===== config.mk =====
export PLATFORM = ihp-sg13g2
export DESIGN_NAME = frontend_packet_arbiter_flat
export DESIGN_NICKNAME = d
export VERILOG_FILES = /design/src/rtl/frontend_packet_arbiter_if.sv /design/src/rtl/frontend_packet_arbiter.sv /design/src/flat_wrapper.sv
export SDC_FILE = /design/constraint.sdc
export NUM_CORES = 1
export LEC_CHECK = 0
export BUFFER_PORTS_ARGS = -buffer_cell sg13g2_buf_2
export CELL_PAD_IN_SITES_DETAIL_PLACEMENT = 2
export CELL_PAD_IN_SITES_GLOBAL_PLACEMENT = 2
export CORE_MARGIN = 20
export CORE_UTILIZATION = 27
export CTS_CLUSTER_DIAMETER = 40
export DETAILED_ROUTE_END_ITERATION = 12
export GPL_ROUTABILITY_DRIVEN = 0
export PLACE_DENSITY_LB_ADDON = 0.1
export RECOVER_POWER = 50
export SLEW_MARGIN = 20
export SYNTH_ARGS = -nofsm -noshare
export SYNTH_HDL_FRONTEND = slang
export SYNTH_SLANG_ARGS = --single-unit

===== constraint.sdc =====
create_clock -name clk -period 5.29 [get_ports clk]
set_clock_uncertainty 0.2 [all_clocks]
set_input_delay 1.058 -clock clk [delete_from_list [all_inputs] [get_ports clk]]
set_output_delay 1.058 -clock clk [all_outputs]
set_load 0.02 [all_outputs]

===== src/rtl/frontend_packet_arbiter_if.sv =====
// rtl/frontend_packet_arbiter_if.sv - stream bundle between the packet sources, the arbiter and the link FIFO
interface frontend_packet_arbiter_if #(
  parameter int NUM_BLOCKS = 4,
  parameter int SRC_W      = 3
);
  logic                      enable;
  logic                      tt_valid;
  logic                      tt_ready;
  logic [127:0]              tt;
  logic [NUM_BLOCKS-1:0]     ev_valid;
  logic [NUM_BLOCKS-1:0]     ev_ready;
  logic [128*NUM_BLOCKS-1:0] ev_data;
  logic                      m_valid;
  logic                      m_ready;
  logic [127:0]              m_data;
  logic                      m_is_tt;
  logic [SRC_W-1:0]          m_block;
  logic [31:0]               pkt_count;

  // The environment that drives the sources and sinks the output stream.
  modport master (
    output enable, tt_valid, tt, ev_valid, ev_data, m_ready,
    input  tt_ready, ev_ready, m_valid, m_data, m_is_tt, m_block, pkt_count
  );

  modport slave (
    input  enable, tt_valid, tt, ev_valid, ev_data, m_ready,
    output tt_ready, ev_ready, m_valid, m_data, m_is_tt, m_block, pkt_count
  );
endinterface


===== src/rtl/frontend_packet_arbiter.sv =====
// rtl/frontend_packet_arbiter.sv - time-tag priority / round-robin event merger into one registered output slot
module frontend_packet_arbiter #(
  parameter int NUM_BLOCKS = 4,
  parameter int SRC_W      = 3
) (
  input  logic                    clk,
  input  logic                    rst,
  frontend_packet_arbiter_if.slave bus
);

  logic             m_valid_q, m_valid_d;
  logic [127:0]     m_data_q, m_data_d;
  logic             m_is_tt_q, m_is_tt_d;
  logic [SRC_W-1:0] m_block_q, m_block_d;
  logic [31:0]      pkt_count_q, pkt_count_d;
  logic [SRC_W-1:0] rr_ptr_q, rr_ptr_d;

  logic             slot_free;
  logic             load;
  logic             ev_found;
  logic [SRC_W-1:0] ev_sel;
  logic [SRC_W:0]   idx;
  logic [127:0]     ev_word;

  // First valid block scanning upward from rr_ptr, modulo NUM_BLOCKS.
  always_comb begin
    ev_found = 1'b0;
    ev_sel   = '0;
    idx      = '0;
    for (int k = 0; k < NUM_BLOCKS; k++) begin
      idx = {1'b0, rr_ptr_q} + (SRC_W+1)'(k);
      if (idx >= (SRC_W+1)'(NUM_BLOCKS)) idx = idx - (SRC_W+1)'(NUM_BLOCKS);
      for (int i = 0; i < NUM_BLOCKS; i++) begin
        if (!ev_found && (idx == (SRC_W+1)'(i)) && bus.ev_valid[i]) begin
          ev_found = 1'b1;
          ev_sel   = SRC_W'(i);
        end
      end
    end
  end

  assign ev_word   = bus.ev_data[int'(ev_sel)*128 +: 128];
  assign slot_free = ~m_valid_q | bus.m_ready;
  // rst gating keeps every ready low while reset is held, even though the slot reads as free.
  assign load      = ~rst & bus.enable & slot_free & (bus.tt_valid | ev_found);

  always_comb begin
    bus.tt_ready = load & bus.tt_valid;
    bus.ev_ready = '0;
    for (int i = 0; i < NUM_BLOCKS; i++) begin
      bus.ev_ready[i] = load & ~bus.tt_valid & (ev_sel == SRC_W'(i));
    end
  end

  always_comb begin
    m_valid_d   = m_valid_q;
    m_data_d    = m_data_q;
    m_is_tt_d   = m_is_tt_q;
    m_block_d   = m_block_q;
    rr_ptr_d    = rr_ptr_q;
    pkt_count_d = pkt_count_q + {31'd0, m_valid_q & bus.m_ready};
    if (load) begin
      m_valid_d = 1'b1;
      if (bus.tt_valid) begin
        m_data_d  = bus.tt;
        m_is_tt_d = 1'b1;
        m_block_d = '0;
      end else begin
        m_data_d  = ev_word;
        m_is_tt_d = 1'b0;
        m_block_d = ev_sel;
        rr_ptr_d  = (ev_sel == SRC_W'(NUM_BLOCKS-1)) ? '0 : ev_sel + SRC_W'(1);
      end
    end else if (slot_free) begin
      m_valid_d = 1'b0;
    end
  end

  always_ff @(posedge clk or posedge rst) begin
    if (rst) begin
      m_valid_q   <= 1'b0;
      m_data_q    <= '0;
      m_is_tt_q   <= 1'b0;
      m_block_q   <= '0;
      pkt_count_q <= '0;
      rr_ptr_q    <= '0;
    end else begin
      m_valid_q   <= m_valid_d;
      m_data_q    <= m_data_d;
      m_is_tt_q   <= m_is_tt_d;
      m_block_q   <= m_block_d;
      pkt_count_q <= pkt_count_d;
      rr_ptr_q    <= rr_ptr_d;
    end
  end

  assign bus.m_valid   = m_valid_q;
  assign bus.m_data    = m_data_q;
  assign bus.m_is_tt   = m_is_tt_q;
  assign bus.m_block   = m_block_q;
  assign bus.pkt_count = pkt_count_q;

endmodule


===== src/flat_wrapper.sv =====
// flat-port wrapper written by rule: the top's interface ports become plain ports
module frontend_packet_arbiter_flat 
#(
  parameter int NUM_BLOCKS = 4,
  parameter int SRC_W      = 3
)
  (clk, rst, bus_enable, bus_tt_valid, bus_tt, bus_ev_valid, bus_ev_data, bus_m_ready, bus_tt_ready, bus_ev_ready, bus_m_valid, bus_m_data, bus_m_is_tt, bus_m_block, bus_pkt_count);
  frontend_packet_arbiter_if #(.NUM_BLOCKS(NUM_BLOCKS), .SRC_W(SRC_W)) bus_i ();
  input  logic clk;
  input  logic rst;
  input wire logic [$bits(bus_i.enable)-1:0] bus_enable;
  input wire logic [$bits(bus_i.tt_valid)-1:0] bus_tt_valid;
  input wire logic [$bits(bus_i.tt)-1:0] bus_tt;
  input wire logic [$bits(bus_i.ev_valid)-1:0] bus_ev_valid;
  input wire logic [$bits(bus_i.ev_data)-1:0] bus_ev_data;
  input wire logic [$bits(bus_i.m_ready)-1:0] bus_m_ready;
  output wire logic [$bits(bus_i.tt_ready)-1:0] bus_tt_ready;
  output wire logic [$bits(bus_i.ev_ready)-1:0] bus_ev_ready;
  output wire logic [$bits(bus_i.m_valid)-1:0] bus_m_valid;
  output wire logic [$bits(bus_i.m_data)-1:0] bus_m_data;
  output wire logic [$bits(bus_i.m_is_tt)-1:0] bus_m_is_tt;
  output wire logic [$bits(bus_i.m_block)-1:0] bus_m_block;
  output wire logic [$bits(bus_i.pkt_count)-1:0] bus_pkt_count;
  assign bus_i.enable = bus_enable;
  assign bus_i.tt_valid = bus_tt_valid;
  assign bus_i.tt = bus_tt;
  assign bus_i.ev_valid = bus_ev_valid;
  assign bus_i.ev_data = bus_ev_data;
  assign bus_i.m_ready = bus_m_ready;
  assign bus_tt_ready = bus_i.tt_ready;
  assign bus_ev_ready = bus_i.ev_ready;
  assign bus_m_valid = bus_i.m_valid;
  assign bus_m_data = bus_i.m_data;
  assign bus_m_is_tt = bus_i.m_is_tt;
  assign bus_m_block = bus_i.m_block;
  assign bus_pkt_count = bus_i.pkt_count;
  frontend_packet_arbiter #(.NUM_BLOCKS(NUM_BLOCKS), .SRC_W(SRC_W)) u_core (.clk(clk), .rst(rst), .bus(bus_i));
endmodule

; Word-level counts from Yosys, hierarchy flattened
; Index checks and enable logic that the tools add are counted.
[classes]
addsub = 9
magnitude_cmp = 4
n_eq_ne = 15
n_shift = 1
muxes = 41
bitwise = 15
reduce_logical = 53
[ops]
columns = cell, count
row1 = $shiftx A512 B10 Y128, 1
row2 = $mux W128, 1
row3 = $add A32 B1 Y32, 1
row4 = $eq A4 B2 Y1 const B, 8
row5 = $logic_and A1 B1 Y1, 31
row6 = $mux W2, 15
row7 = $mux W1, 20
row8 = $eq A4 B1 Y1 const B, 4
row9 = $logic_not A4 Y1, 4
row10 = $mux W4, 4
row11 = $logic_not A1 Y1, 15
row12 = $ge A4 B3 Y1 const B, 3
row13 = $sub A4 B3 Y4 const B, 3
row14 = $and A1 B1 Y1, 10
row15 = $add A3 B2 Y4 const B, 2
row16 = $add A3 B1 Y4 const B, 1
row17 = $eq A2 B2 Y1 const B, 2
row18 = $sub A3 B3 Y4 const B, 1
row19 = $add A2 B1 Y3 const B, 1
row20 = $ge A3 B3 Y1 const B, 1
row21 = $logic_not A3 Y1, 1
row22 = $mux W3, 1
row23 = $not A1 Y1, 3
row24 = $eq A2 B1 Y1 const B, 1
row25 = other kinds (3), 4
[totals]
register_bits = 168
out_inout_bits = 170

; Depth between registers and ports, before layout
; Gate-level depths: netlist of run 1.
[logic_depth]
word_depth = 69
ltp_mapped = 10

; Least setup slack after synthesis of run 1
; No wires, ideal clock.
[synth_path]
path_type = input to output
startpoint = input port bus_ev_valid[3]
endpoint = output port bus_ev_ready[2]
t_arrival_ns = 1.922
t_required_ns = 4.032
setup_slack_ns = 2.110
stages = 10
cell_sequence = buf_8 -> or2_1 -> buf_1 -> a21oi_1 -> a21o_1 -> buf_2 -> buf_4 -> buf_4 -> inv_1 -> nor2_1
[synth_via]
elab_chain_len = 54
[synth_lines]
columns = element, line_no
row1 = from (decl), flat_wrapper.sv:14  ; input wire logic [$bits(bus_i.ev_valid)-1:0] bus_ev_valid;
row2 = $logic_and A1 B1 Y1, frontend_packet_arbiter.sv:34  ; if (!ev_found && (idx == (SRC_W+1)'(i)) && bus.ev_valid[i]) begin
row3 = $mux W1, frontend_packet_arbiter.sv:34
row4 = $logic_not A1 Y1, frontend_packet_arbiter.sv:34
row5 = $logic_and A1 B1 Y1 (2 in series), frontend_packet_arbiter.sv:34
row6 = $mux W1, frontend_packet_arbiter.sv:34
row7 = $logic_not A1 Y1, frontend_packet_arbiter.sv:34
row8 = $logic_and A1 B1 Y1 (2 in series), frontend_packet_arbiter.sv:34
row9 = $mux W1, frontend_packet_arbiter.sv:34
row10 = [... 35 more ...], n/a
row11 = $mux W1, frontend_packet_arbiter.sv:34
row12 = $logic_not A1 Y1, frontend_packet_arbiter.sv:34
row13 = $logic_and A1 B1 Y1 (2 in series), frontend_packet_arbiter.sv:34
row14 = $mux W1, frontend_packet_arbiter.sv:34
row15 = $or A1 B1 Y1, frontend_packet_arbiter.sv:45  ; assign load = ~rst & bus.enable & slot_free & (bus.tt_valid | ev_found);
row16 = $and A1 B1 Y1, frontend_packet_arbiter.sv:45
row17 = $and A1 B1 Y1, frontend_packet_arbiter.sv:51  ; bus.ev_ready[i] = load & ~bus.tt_valid & (ev_sel == SRC_W'(i));
row18 = $and A1 B1 Y1 (*), frontend_packet_arbiter.sv:51
row19 = to (decl), flat_wrapper.sv:18  ; output wire logic [$bits(bus_i.ev_ready)-1:0] bus_ev_ready;
; Mark *: on every way between the ends. The rest lies on a longest branch, timed or not.

; Worst setup path after layout of run 1
[layout_path]
startpoint = input port bus_ev_valid[3]
endpoint = output port bus_ev_ready[1]
; Same word-level chain as after synthesis.

==> run summary, run 1 <==
Max-Cap Viols - 0
headroom to the max-slew limit - 59.30%
H-tree lvl count - 5
CTS root buf - buf_16
number of I/O port buffers - 817
failing checks - max-fanout violations
Syn Inst Count - 1,802
Via density - 6.307
# Post-CTS Setup Buffers - 0
Final Hold Fails - 0
share of layout cells above drive strength 1 - 26.42%
min Tclk post-route - 3.772 ns
Place WS - 1.428 ns
worst-margin pin slew - 1.020 ns
share of the synthesized area in the top cell type - 33.55%
Placement Cell Area - 31,480 um^2
final worst path period share - 71.30%
Wirelength per Cell - 44.94 um
RSZ-0062 raised after global routing - no
Crit path arrival time - 2.51 ns
hold-fix buffers at CTS - 0
Critical Path End Type - output pin
post-synthesis sequential area ratio - 33.55%
Leak - 3524 nW
antenna violations before repair - 1
clock buffer depth - 3
area delta synth->final - 38.01%
DRT Pass-1 Iters - 5
status - finished, violations left
worst endpoint required time - 4.03 ns
post-route ant nets - 0
most frequent cell after synthesis - nand2_1
Cell variety after synth - 29
fmax - 265.1 MHz
top cell type by total area after synthesis - dfrbpq_1
largest net degree at the start of global routing - 17
CTS tree - done
Ys Warns - 1
crit-path max FO - 8
syn_area_per_cell - 13.45 um^2
DR iter-0 viols - 1,119
Max rail drop VDD - 0.003047 V
nets - 3,397
Total GRT Usage - 13.54%
Seq cells post-synth - 166
core area - 88,170 um^2
max-fanout violation count - 1
Initial Util - 27.50%
DPL Wire Length - 107.5 mm
n_diodes - 0
CTS-repair resized insts - 0
DRC violations left - 0
total grt overflow - 0
Cell Pwr Density - 164.0 nW/um^2
design area - 33,460 um^2
Die W - 339.6 um
tapcells inserted - 0
Hold WS - 0.07819 ns
via count - 17,360
Routed WL - 123.7 mm
top cells by count, synth - nand2_1 (399), nand2b_1 (261), dfrbpq_1 (166), nand3_1 (138), nand4_1 (136)
Syn Nets - 2,451
FP Rows - 78
most area-consuming cells after synthesis - dfrbpq_1 (34%), nand2_1 (12%), nand2b_1 (9.8%)
Pins Over Slew Limit - 0
vias in the first global route - 18,710
post-route setup slack - 1.518 ns
post-synthesis cell area - 24,240 um^2
Worst-Skew Late Latency - 0.32 ns
I/O pins - 819
crit start category - input pin
Die Ht - 339.6 um
worst hold path type - flip-flop to flip-flop
clock slew at reported path FFs - 0.02 ns
Main synth FF type - dfrbpq_1
DIE AREA - 115,400 um^2
first-pass GRT wire length - 169.0 mm
critical path class - input pin to output pin
TritonCTS buffer count - 49
setup violators final - 0
TritonCTS Sinks - 166
setup TNS - 0 ns
-- worst max-delay path, stage by stage --
cell	delay, ns
buf_2	0.12
or2_1	0.16
a221oi_1	0.74
inv_1	0.19
nor2_1	0.10
buf_2	0.13
-- flip-flops by register name, indices dropped and copies added (netlist names) --
name                  cells
u_core.bus.m_data       128
u_core.rr_ptr_q           2
u_core.bus.pkt_count     32
u_core.bus.m_is_tt        1
u_core.bus.m_block        2
u_core.bus.m_valid        1
-- kinds of logic (layout without fill, tap and decap cells) --
logic type                count (synthesis)  in the layout  synth area share, %
buffers and inverters                   215           1165                9.386
other                                     1              1              0.02994
AOI/OAI and AO/OA                       402            402                19.96
xor gates and xnor gates                 32             32                1.916
DFF                                     166            166                33.55
and+or+nand+nor                         986            986                35.16
-- metal layers --
metal   GRT usage, %  wire length [um]
Metal4        0.3801              4106
Metal5             0                 0
Metal2         33.77             65040
Metal3         21.26             54530
-- path summary, 6_finish.rpt --
check / from / to / slack, ns / cells after the start
worst max-delay path: bus_ev_valid[3] / bus_ev_ready[1] / 1.52 / 6
worst min register to register: u_core.bus.pkt_count[31] / u_core.bus.pkt_count[31] / 0.08 / 1
min in group asynchronous: rst / u_core.rr_ptr_q[0] / 0.82 / 2
worst min-delay path: u_core.bus.pkt_count[31] / u_core.bus.pkt_count[31] / 0.08 / 1
max in group asynchronous: rst / u_core.bus.m_data[88] / 2.87 / 7
worst max register to register: u_core.rr_ptr_q[0] / u_core.bus.m_data[62] / 2.43 / 10
-- stage by stage --
stage | util (%) | power [mW] | instances
4_1_cts | 38.26 | 5.556 | 2752
3_3_place_gp | 35.71 | 3.617 | 2697
6_report | 37.95 | 5.487 | 2752
5_1_grt | 37.95 | 5.707 | 2752
2_1_floorplan | - | 2.966 | 1802
3_5_place_dp | 35.71 | 3.645 | 2697
-- cell type report --
cell class,instances,area [um^2]
tie cells,1,7.258
multi-input cells,1420,13830
inverters,15,85.28
clock inverters,6,32.66
flip-flops and latches,166,8132
clock buffers,49,2223
repair buffers,1095,9150
fillers,6378,54710
-- layout by cell type (no fill, tap or decap) --
master and instances:
a21o_1 132, a21oi_1 134, a221oi_1 131, and2_1 3, and4_1 1, buf_1 432
buf_16 49, buf_2 663, dfrbpq_1 166, inv_1 19, inv_2 2, nand2_1 399
nand2_2 2, nand2b_1 261, nand3_1 138, nand4_1 136, nor2_1 20, nor2_2 3
nor2b_1 6, nor3_1 4, nor3_2 5, nor4_1 2, nor4_2 3, o21ai_1 5
or2_1 3, tielo 1, xnor2_1 20, xor2_1 12
-- report_power, final --
| group | total (mW) | internal (mW) | switching [mW] |
|---|---|---|---|
| Sequential | 2.13 | 2.03 | 0.101 |
| Clock | 1.90 | 1.35 | 0.554 |
| Combinational | 1.46 | 0.529 | 0.928 |
No activity file was read; power rests on OpenSTA's default activity.
==> inputs of run 2 (changes only) <==
--- a/config.mk
+++ b/config.mk
@@ -9,7 +9,7 @@
 export CELL_PAD_IN_SITES_DETAIL_PLACEMENT = 2
 export CELL_PAD_IN_SITES_GLOBAL_PLACEMENT = 2
 export CORE_MARGIN = 20
-export CORE_UTILIZATION = 27
+export CORE_UTILIZATION = 24
 export CTS_CLUSTER_DIAMETER = 40
 export DETAILED_ROUTE_END_ITERATION = 12
 export GPL_ROUTABILITY_DRIVEN = 0
==> constraint.sdc (replaced) <==
create_clock -name clk -period 3.4 [get_ports clk]
set_clock_uncertainty 0.2 [all_clocks]
set_input_delay 0.68 -clock clk [delete_from_list [all_inputs] [get_ports clk]]
set_output_delay 0.68 -clock clk [all_outputs]
set_load 0.02 [all_outputs]
==> run summary, run 2 (synthesis results as in run 1) <==
status - finished, violations left
failing checks - max-fanout violations
TritonCTS buffer count - 49 (unchanged)
nets - 3,405 (+0.24%)
tapcells inserted - 0 (unchanged)
core area - 99,540 um^2 (+13%)
Switching Fraction - 28.14% (-0.72 points)
Placement Cell Area - 31,560 um^2 (+0.24%)
Pins Over Slew Limit - 0 (unchanged)
Worst-Skew Late Latency - 0.32 ns (about the same)
Routed WL - 118.5 mm (-4.2%)
Die W - 357.8 um (+5.4%)
Post-Place Cells - 2,705 (+0.30%)
FP Rows - 83 (+6.4%)
worst hold stages - 1 (unchanged)
post-route ant nets - 0 (unchanged)
H-tree lvl count - 5 (unchanged)
vias in the first global route - 18,790 (+0.44%)
# Post-CTS Setup Buffers - 0 (unchanged)
CP top delay family - buffers and inverters
CP peak stage delay - 0.32 ns (-0.42 ns)
Sequential Power Share - 38.9% (about the same)
Final Hold Fails - 0 (unchanged)
clock buffer depth - 3 (unchanged)
worst hold path type - flip-flop to flip-flop
Total GRT Usage - 11.71% (-1.8 points)
worst endpoint required time - 2.52 ns (-1.51 ns)
Via density - 5.933 (-5.9%)
share of layout cells above drive strength 1 - 29.13% (+2.7 points)
final worst path period share - 83.66%
DRT Pass-1 Iters - 4 (-1)
crit-path max FO - 8 (unchanged)
CTS-repair resized insts - 0 (unchanged)
headroom to the max-slew limit - 78.53% (+19 points)
DRC violations left - 0 (unchanged)
CP max stage cell - buf_1
antenna violations before repair - 0 (-1)
Cell Pwr Density - 252.8 nW/um^2 (+54%)
hold-fix buffers at CTS - 0 (unchanged)
FF+latch area - 8132 um^2 (unchanged)
Leak - 4216 nW (+20%)
Fillers - 7,296 (+14%)
number of I/O port buffers - 817 (unchanged)
Critical Path End Type - output pin
n_diodes - 0 (unchanged)
crit start category - input pin
Hold WS - 0.09316 ns (+0.01497 ns)
DIE AREA - 128,000 um^2 (+11%)
I/O pins - 819 (unchanged)
Psw - 2.392 mW (+51%)
Max rail drop VDD - 0.007727 V (+150%)
via count - 16,380 (-5.7%)
combinational share of power - 26.7% (about the same)
Die Ht - 357.8 um (+5.4%)
final non-filler cell total - 2,760 (+0.29%)
most common cell after layout, fill and taps aside - buf_2
Clock power frac - 34.4% (-0.3 points)
max-fanout violation count - 1 (unchanged)
area delta synth->final - 38.72%
Initial Util - 24.35% (-3.1 points)
min Tclk post-route - 2.844 ns
fmax - 351.6 MHz
worst-margin pin slew - 0.5384 ns (-0.4821 ns)
critical path class - input pin to output pin
CP bufs+invs - 4 (+1)
commonest cells after routing, fill and taps aside - buf_2 (744), nand2_1 (400), buf_1 (359)
critical path depth - 7 (+1)
Wirelength per Cell - 42.95 um (-4.4%)
length in cells of the worst reg-to-reg path - 10 (unchanged)
CTS tree - done
DPL Wire Length - 104.3 mm (-3.0%)
total grt overflow - 0 (unchanged)
DR iter-0 viols - 782 (-30%)
CTS root buf - buf_16
P_int - 6.105 mW (+57%)
setup violators final - 0 (unchanged)
setup TNS - 0 ns (unchanged)
first-pass GRT wire length - 162.2 mm (-4.0%)
largest net degree at the start of global routing - 17 (unchanged)
Max-Cap Viols - 0 (unchanged)
max reg flops - 128 (unchanged)
RSZ-0062 raised after global routing - no
Cell Chain, Critical Path - buf_2 -> buf_1 -> o21ai_1 -> a221oi_1 -> buf_1 -> nor2_1 -> buf_2
footprint of the multi-input gates - 13,790 um^2 (-0.24%)
design area - 33,630 um^2 (+0.52%)
clock slew at reported path FFs - 0.02 ns (about the same)
Crit path arrival time - 1.96 ns (-0.55 ns)
TritonCTS Sinks - 166 (unchanged)
[run 2: cell types whose count changed in the layout (fill, tap and decap cells not counted)]
cell / before / now
nor3_1: 4 / 5
buf_2: 663 / 744
buf_1: 432 / 359
nand2_2: 2 / 1
nor4_2: 3 / 1
nor3_2: 5 / 4
nand2_1: 399 / 400
nor4_1: 2 / 4
[run 2: per-layer routing]
metal   up-vias  share of wire (%)  global-route usage [%]  wire [um]
Metal2     7818                 44                   23.57      52520
Metal3      145                 55                   23.12      65140
Metal1     8412                  -                       -          -
Metal5        -                  0                       0          0
Metal4        0               0.75                 0.02983        885
[run 2: path summary, 6_finish.rpt]
check,start,endpoint,slack [ns]
worst max-delay path,bus_ev_valid[3],bus_ev_ready[0],0.56
worst min-delay path,u_core.bus.pkt_count[5],u_core.bus.pkt_count[5],0.09
worst max register to register,u_core.rr_ptr_q[1],u_core.bus.m_data[33],1.03
worst min register to register,u_core.bus.pkt_count[5],u_core.bus.pkt_count[5],0.09
max in group asynchronous,rst,u_core.bus.pkt_count[12],1.39
min in group asynchronous,rst,u_core.bus.m_data[107],0.80
[run 2: final cells by class]
| class | count | area share [%] |
|---|---|---|
| sequential | 166 | 24.18 |
| timing repair buffer | 1103 | 27.82 |
| clock inverter | 6 | 0.09711 |
| clock buffer | 49 | 6.609 |
| multi-input combinational | 1420 | 41.02 |
| tie | 1 | 0.02158 |
| inverter | 15 | 0.2536 |
[run 2: metrics by stage]
| stage | worst slack, ns | utilization (%) | total power, mW |
|---|---|---|---|
| after global routing | 0.3268 | 33.78 | 8.904 |
| after CTS | 0.4419 | 33.97 | 8.598 |
| after global placement | 0.4615 | 31.70 | 5.616 |
| final | 0.5555 | 33.78 | 8.501 |
| after detailed placement | 0.4269 | 31.70 | 5.647 |
| after floorplan | 0.8744 | - | 4.599 |
[run 2: power groups by stage]
stage	Sequential [mW]	Combinational, mW	Clock, mW
final	3.31	2.27	2.93
after detailed placement	3.32	2.33	0
after floorplan	3.51	1.08	0
after global placement	3.31	2.31	0
after CTS	3.31	2.33	2.95
after global routing	3.33	2.48	3.08
==> inputs of run 3 (changes only) <==
--- a/config.mk
+++ b/config.mk
@@ -9,7 +9,7 @@
 export CELL_PAD_IN_SITES_DETAIL_PLACEMENT = 2
 export CELL_PAD_IN_SITES_GLOBAL_PLACEMENT = 2
 export CORE_MARGIN = 20
-export CORE_UTILIZATION = 24
+export CORE_UTILIZATION = 27
 export CTS_CLUSTER_DIAMETER = 40
 export DETAILED_ROUTE_END_ITERATION = 12
 export GPL_ROUTABILITY_DRIVEN = 0
==> constraint.sdc (replaced) <==
create_clock -name clk -period 2.9 [get_ports clk]
set_clock_uncertainty 0.2 [all_clocks]
set_input_delay 0.58 -clock clk [delete_from_list [all_inputs] [get_ports clk]]
set_output_delay 0.58 -clock clk [all_outputs]
set_load 0.02 [all_outputs]
==> run summary, run 3 (synthesis results as in run 1) <==
DRT Pass-1 Iters - 5 (+1)
Metal4 WL - 4.178 mm (+370%)
clock buffer depth - 3 (unchanged)
Pins Over Slew Limit - 0 (unchanged)
crit start category - input pin
Max rail drop VDD - 0.01063 V (+38%)
vias in the first global route - 18,970 (+0.96%)
DRC violations left - 0 (unchanged)
Wirelength per Cell - 44.11 um (+2.7%)
CTS-repair resized insts - 0 (unchanged)
DPL Wire Length - 107.6 mm (+3.2%)
Hold WS - 0.07928 ns (-0.01388 ns)
TritonCTS Sinks - 166 (unchanged)
Worst R2R Setup Slack - 0.78 ns (-0.25 ns)
commonest cells after routing, fill and taps aside - buf_2 (706), buf_1 (416), nand2_1 (399)
area delta synth->final - 39.75%
worst endpoint required time - 2.12 ns (-0.40 ns)
# Post-CTS Setup Buffers - 0 (unchanged)
failing checks - max-fanout violations
Metal2 WL - 64.03 mm (+22%)
Final Hold Fails - 0 (unchanged)
DR iter-0 viols - 1,064 (+36%)
hold-fix buffers at CTS - 0 (unchanged)
headroom to the max-slew limit - 81.81% (+3.3 points)
tapcells inserted - 0 (unchanged)
Leak - 3508 nW (-17%)
H-tree lvl count - 5 (unchanged)
n_diodes - 0 (unchanged)
max reg flops - 128 (unchanged)
Initial Util - 27.50% (+3.1 points)
clock slew at reported path FFs - 0.02 ns (about the same)
setup violators final - 0 (unchanged)
share of layout cells above drive strength 1 - 27.89% (-1.2 points)
FP Rows - 78 (-6.0%)
Max-Cap Viols - 0 (unchanged)
setup TNS - 0 ns (unchanged)
Placement Cell Area - 31,890 um^2 (+1.1%)
fmax - 388.6 MHz
I/O pins - 819 (unchanged)
Crit path arrival time - 1.79 ns (-0.17 ns)
WL Metal3 - 54.52 mm (-16%)
worst hold path type - flip-flop to flip-flop
number of I/O port buffers - 817 (unchanged)
crit-path max FO - 8 (unchanged)
Die W - 339.6 um (-5.1%)
antenna violations before repair - 0 (unchanged)
Overall Power - 10.00 mW (+18%)
Fillers - 6,345 (-13%)
Critical Path End Type - output pin
Routed WL - 122.9 mm (+3.7%)
DIE AREA - 115,400 um^2 (-9.9%)
via count - 17,530 (+7.1%)
Worst-Skew Late Latency - 0.31 ns (about the same)
first-pass GRT wire length - 168.5 mm (+3.9%)
design area - 33,880 um^2 (+0.74%)
most common cell after layout, fill and taps aside - buf_2
CTS root buf - buf_16
nets - 3,431 (+0.76%)
Via density - 6.293 (+6.1%)
worst-margin pin slew - 0.4561 ns (-0.08226 ns)
post-route ant nets - 0 (unchanged)
CTS tree - done
TritonCTS buffer count - 49 (unchanged)
largest net degree at the start of global routing - 17 (unchanged)
Cell Pwr Density - 295.2 nW/um^2 (+17%)
Total GRT Usage - 13.44% (+1.7 points)
max-fanout violation count - 1 (unchanged)
critical path class - input pin to output pin
Die Ht - 339.6 um (-5.1%)
core area - 88,170 um^2 (-11%)
total grt overflow - 0 (unchanged)
RSZ-0062 raised after global routing - no
final worst path period share - 88.73%
status - finished, violations left
Place WS - 0.2831 ns (-0.1438 ns)
min Tclk post-route - 2.573 ns
post-route setup slack - 0.3268 ns (-0.2288 ns)
## run 3: cell types whose count changed in the layout (fill, tap and decap cells not counted), sizes merged
| cell | delta |
|---|---|
| buf | +26 |
## run 3: area by class of cell
class	instances	area [um^2]	area share [%]
clock buffer	49	2223	6.561
clock inverter	6	32.66	0.09640
inverter	15	85.28	0.2517
multi-input combinational	1420	13830	40.82
sequential	166	8132	24.00
tie	1	7.258	0.02142
timing repair buffer	1129	9571	28.25
## run 3: power by group
| part | internal, mW | switching, mW | total [mW] |
|---|---|---|---|
| clock network | 2.45 | 0.976 | 3.43 |
| logic | 1.01 | 1.69 | 2.70 |
| registers | 3.70 | 0.174 | 3.87 |
## run 3: critical path, stage by stage
cell and delay, ns:
buf_2 0.07, buf_1 0.15, a21o_1 0.15, a221oi_1 0.29, buf_2 0.28, inv_1 0.06
nor2_1 0.08, buf_2 0.13
## run 3: path summary, 6_finish.rpt
check	from	to	cells past startpoint
worst max-delay path	bus_ev_valid[2]	bus_ev_ready[1]	8
worst min-delay path	u_core.bus.pkt_count[31]	u_core.bus.pkt_count[31]	1
worst max register to register	u_core.rr_ptr_q[1]	u_core.bus.m_data[25]	8
worst min register to register	u_core.bus.pkt_count[31]	u_core.bus.pkt_count[31]	1
max in group asynchronous	rst	u_core.bus.m_data[59]	5
min in group asynchronous	rst	u_core.bus.m_data[125]	3
## run 3: layer usage
| metal | part of all wire, % | GRT usage (%) | vias to the layer above |
|---|---|---|---|
| Metal2 | 52 | 33.07 | 8626 |
| Metal5 | 0.13 | 0.04412 | - |
| Metal4 | 3.4 | 0.2851 | 4 |
| Metal1 | - | - | 8471 |
| Metal3 | 44 | 21.51 | 432 |
## run 3: stage by stage
stage / std cells / utilization [%]
after floorplan: 1802 / -
after global placement: 2730 / 36.16
after detailed placement: 2731 / 36.17
after CTS: 2786 / 38.72
after global routing: 2786 / 38.42
final: 2786 / 38.42
